===== src/rtl/uart_pkg.sv =====
// Shared UART definitions: 3-bit FSM state encodings and the per-frame configuration record.
package uart_pkg;

  localparam logic [2:0] ST_IDLE   = 3'd0;
  localparam logic [2:0] ST_START  = 3'd1;
  localparam logic [2:0] ST_DATA   = 3'd2;
  localparam logic [2:0] ST_PARITY = 3'd3;
  localparam logic [2:0] ST_STOP   = 3'd4;
  localparam logic [2:0] ST_STOP2  = 3'd5;

  typedef struct packed {
    logic [15:0] div;
    logic [4:0]  bpw;
    logic        par_en;
    logic        odd;
    logic        two_stop;
  } uart_cfg_t;

endpackage


===== src/rtl/uart_baud_sampler.sv =====
// Receive front end: 2-flop synchronizer, falling-edge detect and bit-period sample counter.
module uart_baud_sampler (
  input  logic        clk,
  input  logic        rst,
  input  logic        rx_i,
  input  logic [15:0] div_i,
  input  logic        start_i,
  input  logic        en_i,
  output logic        rx_o,
  output logic        fall_o,
  output logic        sample_o,
  output logic        boundary_o
);

  logic        s1_q, s2_q, prev_q;
  logic [15:0] cnt_q, cnt_d;

  always_comb begin
    cnt_d = cnt_q;
    if (start_i)
      cnt_d = 16'd1;
    else if (en_i)
      cnt_d = (cnt_q == div_i) ? 16'd1 : cnt_q + 16'd1;
  end

  always_ff @(posedge clk or posedge rst) begin
    if (rst) begin
      s1_q   <= 1'b1;
      s2_q   <= 1'b1;
      prev_q <= 1'b1;
      cnt_q  <= '0;
    end else begin
      s1_q   <= rx_i;
      s2_q   <= s1_q;
      prev_q <= s2_q;
      cnt_q  <= cnt_d;
    end
  end

  assign rx_o       = s2_q;
  assign fall_o     = prev_q & ~s2_q;
  assign sample_o   = en_i && (cnt_q == (div_i >> 1));
  assign boundary_o = en_i && (cnt_q == div_i);

endmodule


===== src/rtl/uart_rx.sv =====
// UART receiver: framing FSM and datapath with runtime-configured word size, parity and stop bits.
module uart_rx
  import uart_pkg::*;
(
  input  logic        clk,
  input  logic        rst,
  input  logic        rx,
  input  logic [15:0] clk_div,
  input  logic [4:0]  bits_per_word,
  input  logic        parity_en,
  input  logic        parity_evan_odd,
  input  logic        two_stop_bit,
  input  logic        rd_en,
  output logic [15:0] data_out,
  output logic        data_ready,
  output logic        busy,
  output logic        parity_err,
  output logic        frame_err,
  output logic        overrun
);

  logic [2:0]  state_q, state_d;
  uart_cfg_t   cfg_q, cfg_d;
  logic [4:0]  bitpos_q, bitpos_d;
  logic [15:0] shift_q, shift_d;
  logic        par_q, par_d, ferr_q, ferr_d;
  logic [15:0] data_q, data_d;
  logic        ready_q, ready_d, perr_q, perr_d, fout_q, fout_d, ovr_q, ovr_d;
  logic        rx_s, fall, sample, boundary, start, done;

  assign start = (state_q == ST_IDLE) && fall;

  uart_baud_sampler u_sampler (
    .clk        (clk),
    .rst        (rst),
    .rx_i       (rx),
    .div_i      (cfg_q.div),
    .start_i    (start),
    .en_i       (state_q != ST_IDLE),
    .rx_o       (rx_s),
    .fall_o     (fall),
    .sample_o   (sample),
    .boundary_o (boundary)
  );

  always_comb begin
    state_d  = state_q;
    cfg_d    = cfg_q;
    bitpos_d = bitpos_q;
    shift_d  = shift_q;
    par_d    = par_q;
    ferr_d   = ferr_q;
    done     = 1'b0;
    case (state_q)
      ST_IDLE: if (fall) begin
        state_d  = ST_START;
        cfg_d    = '{div: clk_div, bpw: bits_per_word, par_en: parity_en,
                     odd: parity_evan_odd, two_stop: two_stop_bit};
        bitpos_d = '0;
        shift_d  = '0;
        par_d    = 1'b0;
        ferr_d   = 1'b0;
      end
      ST_START: begin
        if (sample && rx_s) state_d = ST_IDLE;
        else if (boundary)  state_d = ST_DATA;
      end
      ST_DATA: begin
        if (sample) begin
          shift_d[bitpos_q[3:0]] = rx_s;
          par_d = par_q ^ rx_s;
        end
        if (boundary) begin
          if (bitpos_q == cfg_q.bpw) state_d = cfg_q.par_en ? ST_PARITY : ST_STOP;
          else                       bitpos_d = bitpos_q + 5'd1;
        end
      end
      ST_PARITY: begin
        if (sample)   par_d = par_q ^ rx_s;
        if (boundary) state_d = ST_STOP;
      end
      ST_STOP: begin
        if (sample) begin
          if (!rx_s) ferr_d = 1'b1;
          if (!cfg_q.two_stop) begin
            done    = 1'b1;
            state_d = ST_IDLE;
          end
        end else if (boundary) state_d = ST_STOP2;
      end
      ST_STOP2: if (sample) begin
        if (!rx_s) ferr_d = 1'b1;
        done    = 1'b1;
        state_d = ST_IDLE;
      end
      default: state_d = ST_IDLE;
    endcase
  end

  // A completing word beats a simultaneous acknowledge: ready stays set, overrun does not.
  always_comb begin
    data_d  = data_q;
    ready_d = ready_q;
    perr_d  = perr_q;
    fout_d  = fout_q;
    ovr_d   = ovr_q;
    if (done) begin
      data_d  = shift_q;
      ready_d = 1'b1;
      perr_d  = cfg_q.par_en & (par_q ^ cfg_q.odd);
      fout_d  = ferr_q | ~rx_s;
      ovr_d   = rd_en ? 1'b0 : (ovr_q | ready_q);
    end else if (rd_en) begin
      ready_d = 1'b0;
      ovr_d   = 1'b0;
    end
  end

  always_ff @(posedge clk or posedge rst) begin
    if (rst) begin
      state_q  <= ST_IDLE;
      cfg_q    <= '0;
      bitpos_q <= '0;
      shift_q  <= '0;
      par_q    <= 1'b0;
      ferr_q   <= 1'b0;
      data_q   <= '0;
      ready_q  <= 1'b0;
      perr_q   <= 1'b0;
      fout_q   <= 1'b0;
      ovr_q    <= 1'b0;
    end else begin
      state_q  <= state_d;
      cfg_q    <= cfg_d;
      bitpos_q <= bitpos_d;
      shift_q  <= shift_d;
      par_q    <= par_d;
      ferr_q   <= ferr_d;
      data_q   <= data_d;
      ready_q  <= ready_d;
      perr_q   <= perr_d;
      fout_q   <= fout_d;
      ovr_q    <= ovr_d;
    end
  end

  assign data_out   = data_q;
  assign data_ready = ready_q;
  assign busy       = (state_q != ST_IDLE);
  assign parity_err = perr_q;
  assign frame_err  = fout_q;
  assign overrun    = ovr_q;

endmodule

===== config.mk =====
export PLATFORM = ihp-sg13g2
export DESIGN_NAME = uart_rx
export DESIGN_NICKNAME = d
export VERILOG_FILES = /design/src/rtl/uart_pkg.sv /design/src/rtl/uart_baud_sampler.sv /design/src/rtl/uart_rx.sv
export SDC_FILE = /design/constraint.sdc
export NUM_CORES = 1
export LEC_CHECK = 0
export BUFFER_PORTS_ARGS = -buffer_cell sg13g2_buf_2
export CORE_ASPECT_RATIO = 1.4
export CORE_MARGIN = 20
export CORE_UTILIZATION = 35
export DETAILED_ROUTE_END_ITERATION = 10
export GPL_ROUTABILITY_DRIVEN = 1
export PLACE_DENSITY_LB_ADDON = 0.1
export SYNTH_ARGS = -nofsm -noshare
export SYNTH_HDL_FRONTEND = slang
export SYNTH_SLANG_ARGS = --single-unit

===== constraint.sdc =====
create_clock -name clk -period 2.5 [get_ports clk]
set_input_delay 0.125 -clock clk [delete_from_list [all_inputs] [get_ports clk]]
set_output_delay 0.125 -clock clk [all_outputs]
set_load 0.01 [all_outputs]

======== Word level (Yosys, flattened, before mapping) ========
Index checks and enable logic that the tools add are counted.
word-level totals
  output and inout bits ................... 21
  logic and storage cells ................. 110
  bits in registers ....................... 89
cells by class
  mux-type cells .......................... 39
  magnitude comparators ................... 2
  reduce and logical (&&, ||, !) cells .... 20
  add/subtract/negate cells ............... 2
  equality and inequality tests ........... 21
  bitwise operators ....................... 7
operators with widths
  operator                 number
  $mux W16                 5
  $mux W3                  11
  $pmux W16 S2             1
  $pmux W3 S6              1
  $add A16 B1 Y16 const B  1
  $bwmux W16               1
  $eq A16 B15 Y1           1
  $eq A16 B16 Y1           1
  $ne A2 B2 Y1 const B     8
  $mux W5                  3
  $mux W1                  12
  $pmux W5 S2              1
  $reduce_bool A2 Y1       5
  $ne A3 B3 Y1 const B     3
  $reduce_and A4 Y1        2
  $reduce_and A8 Y1        1
  $eq A3 B2 Y1 const B     2
  $eq A3 B3 Y1 const B     2
  $pmux W1 S2              3
  $reduce_and A3 Y1        2
  $add A5 B1 Y5 const B    1
  $eq A5 B5 Y1             1
  $logic_and A1 B1 Y1      5
  $lt A4 B5 Y1 const B     1
  other kinds (12)         17

======== Logic depth before layout (Yosys ltp) ========
  word-level depth ........................ 7
  gate-level depth with buffers ........... 10
  depth with buffers taken out ............ 7

======== By module ========
Synthesis repeated with hierarchy kept, for this count alone.
second synthesis, totals
  cell total of the unflattened synthesis .. 451
  area total of the unflattened synthesis .. 8513.1 µm²
by module, submodules not included
  module             instances  sequential area each (µm²)  cells each  area each (µm²)
  uart_rx            1          3429.2                      293         5856.8
  uart_baud_sampler  1          930.8                       158         2656.3

======== Least setup slack after synthesis ========
Ideal clock, no wire load.
  path kind ............................... register -> register
  from .................................... reg u_sampler.cnt_q[11]
  to ...................................... reg u_sampler.cnt_q[13]
  arrival time ............................ 1.223 ns
  path buffers ............................ 3
  setup time .............................. 0.119 ns
  slack ................................... 1.158 ns
  stages on the path, launching flop included .. 10
  cells stage by stage .................... dfrbpq_1 buf_16 xnor2_1 nand4_1 nor4_2 or2_2 buf_8 buf_8 o21ai_1 a21o_1
on the way
  longest elaborated chain between the ends .. 4
  elaborated cells between the ends (all ways) .. 5
RTL lines
  what                                               RTL line                 text
  start, declared                                    uart_baud_sampler.sv:16  logic [15:0] cnt_q, cnt_d;
  start signal, assigned                             uart_baud_sampler.sv:36  cnt_q <= cnt_d;
  $add A16 B1 Y16 or $eq A16 B16 Y1 (tied branches)  uart_baud_sampler.sv:23  cnt_d = (cnt_q == div_i) ? 16'd1 : cnt_q + 16'd1;
  $mux W16 *                                         uart_baud_sampler.sv:23
  $mux W16 *                                         uart_baud_sampler.sv:22  else if (en_i)
  $mux W16 *                                         uart_baud_sampler.sv:20  if (start_i)
Mark *: on every way between the ends. The rest lies on a longest branch, timed or not. The select of a mux whose other input is x is not followed.
A chain may end at the register's enable or synchronous reset.

======== Worst setup path in the final report ========
  from .................................... reg u_sampler.cnt_q[0]
  to ...................................... reg u_sampler.cnt_q[11]
Same word-level chain as after synthesis.

==> implementation parameters <==
Parameter                              Value

Cells and area
  Number of antenna repair diodes    0
  # nets final    567
  Post-layout util    0.3906
  Share of final-layout standard cells stronger than drive strength 1    0.1324
  Filler-free cell count of the finished design    544
  Area delta synth->final    9.234%

Synthesis
  Primary FF master, synth    dfrbpq_1
  Cell type with the largest total area after synthesis    dfrbpq_1
  Compound-cell area share of the yosys netlist    0.08882
  Share of the synthesized area in the top cell type    0.4898
  Largest family of logic cells by synthesized area    simple AND/OR/NAND/NOR gates
  Net count after synthesis    500
  Register area share after synthesis    0.4898
  Most used standard cell by instance count after synthesis    dfrbpq_1
  Total of flip-flops plus latches after synthesis    89
  Summed instance area of the synthesized netlist    8901 um2
  Commonest cells in the synthesized netlist    dfrbpq_1, mux2_1, o21ai_1
  Total of warnings raised by yosys    1
  Multiplexer fraction of the synthesized cell area    0.09377
  Mapped Cells    472
  Netlist cell types    33
  Leading cell types by total area after synthesis    dfrbpq_1, mux2_1, buf_8, xnor2_1, o21ai_1
  Simple-gate share of the synthesized area    0.1676
  Post-Synthesis Mean Instance Area    18.86 um2
  Share of the synthesized netlist area taken by xor and xnor gates    0.06523

Timing
  Max-fanout violation count    1
  Fin crit share    0.7522
  Endpoints failing hold    0
  Final Critical Period    1.881 ns
  RSZ-0062 raised after global routing    no
  Maximum achievable frequency    531.8 MHz
  Remaining max-slew budget at the tightest pin    0.8519
  Actual slew at the worst max-slew pin    0.3713 ns
  Largest clock skew in the final design    0.003781 ns
  Setup TNS    0 ns
  Final setup violation count    0
  Setup WS post-layout    0.6195 ns
  Max Slew Vio Count    0

Outcome
  Result of the run    finished with violations
  Failing checks    max-fanout violations

Floorplan
  Height of the chip    228.7 um
  Number of tapcells    0
  Chip width    174.8 um
  Die ar.    39970 um2
  Starting utilization of the core area    0.3576
  Placeable core region    24890 um2
  Num rows    49
  I/O pin count    49

Worst setup path
  Signal arrival time at the worst endpoint    2.06 ns
  Max Fanout on Critical Path    8
  Endpoint required time on the critical path    2.68 ns
  Kind of critical path    register to register
  Element type at the critical path start    register
  Category of the worst setup path capture point    register

GRT
  Pin count of the biggest net entering global routing    17
  Global-route wire length before repair    25440 um
  Overflow left after global routing    0
  Combined global-route utilization of all metal layers    0.05786
  Number of global-route vias before repair    3576
  Number of antenna violations at the first check in global routing    0

Clock network
  Cts repair resizes    0
  Register clock-pin slew on the reported worst setup and hold paths    0.03 ns
  Clock buffer depth    2
  Number of H-tree branching levels    4
  Num Clock Sinks    89
  Insertion delay to the later sink of the worst-skew pair    0.30 ns
  Buffer type at the clock tree root    buf_8
  TritonCTS Buffers    17
  Clock tree from TritonCTS    built

Place
  Count of buffers inserted at the top-level ports    48
  Worst setup timing slack at the placement stage    0.6168 ns
  Placed cell count    514
  Half-perimeter wire length of the detailed placement result    12650 um
  RePlAce Congestion    0.5055

Pwr
  Total power density per cell area    485.7 nW/um2
  Highest ir drop seen on vdd    4.306 mV
  Static leakage    1000 nW
  Overall power consumption    0.004723 W

Drt
  Number of design-rule violations left by the first detailed-router iteration    167
  Number of remaining DRC errors    0
  Vias after detailed routing    3482
  Metal4 layer wire length in the routed design    234 um
  Detailed Routing Iterations Pass 1    4
  Metal2 routed wirelength after detailed routing    9756 um
  Final WL    16480 um
  Post-route antenna net violation count    0
  Detail Route Metal3 WL    6491 um
  Mean number of vias per cell    6.401
  Average routed wire per standard cell    30.30 um

Job
  # Max-Cap Violations    0

Worst hold path
  Class of the tightest hold or removal check    primary input to register
## layout make-up
cell class                      instances  area, um2
Fill cell                            1581      15170
Clock inverter                          7      38.10
Multi-Input combinational cell        327       3698
Clock buffer                           17      749.3
Timing Repair Buffer                   93      816.5
Sequential cell                        89       4360
Inverter                               11      61.69
## repair_timing
action	in CTS	in global routing
endpoints found under the hold margin	3	3
setup buffers	0	0
endpoints found under the setup margin	0	0
hold buffers	3	3
## layout by cell type, fill, tap and decap left out, drive strengths merged
cell / Yosys / layout
dfrbpq: 89 / 89
a22oi: 13 / 13
buf: 45 / 104
nor2: 16 / 16
nand2b: 10 / 10
nand3b: 3 / 3
xnor2: 34 / 34
nor4: 4 / 4
nor3: 16 / 16
mux2: 46 / 46
or2: 6 / 6
nand2: 33 / 33
or3: 1 / 1
inv: 11 / 18
a21o: 15 / 15
nand4: 11 / 11
nand3: 22 / 22
xor2: 6 / 6
and4: 4 / 4
and2: 23 / 23
dlygate4sd3: 0 / 6
nor2b: 14 / 14
a21oi: 11 / 11
o21ai: 38 / 38
a221oi: 1 / 1
## worst max-delay path, stage by stage, from the launching register on
cell and delay (ns):
dfrbpq_1 0.19, buf_1 0.18, xnor2_1 0.13, nand4_1 0.16
nor4_2 0.27, or2_2 0.22, buf_1 0.19, buf_1 0.21
o21ai_1 0.10, a21o_1 0.12
## per-layer routing
layer | share of wire | GRT usage | vias to the layer above
Metal2 | 0.59 | 0.1639 | 1609
Metal3 | 0.39 | 0.07821 | 45
Metal5 | 0 | 0 | -
Metal4 | 0.014 | 0.0005734 | 0
Metal1 | - | - | 1828
## report_power, final
part | total, W | switching (W) | internal, W
clock | 0.00142 | 0.000453 | 0.000965
combinational | 0.000826 | 0.000408 | 0.000418
sequential | 0.00248 | 0.000196 | 0.00228
total | 0.00472 | 0.00106 | 0.00366
## final timing paths
path / from / endpoint / slack, ns / cells past startpoint
worst max-delay path: u_sampler.cnt_q[0] / u_sampler.cnt_q[11] / 0.62 / 9
worst min-delay path: clk_div[3] / cfg_q[11] / 0.02 / 2
worst max register to register: u_sampler.cnt_q[0] / u_sampler.cnt_q[11] / 0.62 / 9
worst min register to register: u_sampler.s1_q / u_sampler.rx_o / 0.20 / 0
max in group asynchronous: rst / cfg_q[9] / 1.55 / 5
min in group asynchronous: rst / cfg_q[20] / 0.20 / 2
## kinds of logic (layout without fill, tap and decap cells)
logic type	Yosys count	count (layout)
muxes	46	46
DFF	89	89
and+or+nand+nor	163	163
AOI/OAI and AO/OA	78	78
xor gates and xnor gates	40	40
buffers and inverters	56	128
## registers in the layout, indices dropped and copies added (netlist names)
| name | count |
|---|---|
| u_sampler.cnt_q | 16 |
| u_sampler.prev_q | 1 |
| u_sampler.s1_q | 1 |
| par_q | 1 |
| state_q | 3 |
| bitpos_q | 5 |
| ferr_q | 1 |
| u_sampler.rx_o | 1 |
| cfg_q | 24 |
| frame_err | 1 |
| data_ready | 1 |
| data_out | 16 |
| parity_err | 1 |
| shift_q | 16 |
| overrun | 1 |
## metrics by stage
| stage | area, um2 | hold WS (ns) |
|---|---|---|
| 6_report | 9723 | 0.02129 |
| 5_1_grt | 9723 | 0.0001267 |
| 4_1_cts | 9674 | 0.0004938 |
| 3_5_place_dp | 8838 | 0.1916 |
| 3_3_place_gp | 8838 | 0.1861 |
| 2_1_floorplan | 8901 | 0.1758 |
Note: power is estimated with default switching activity, not from simulation.
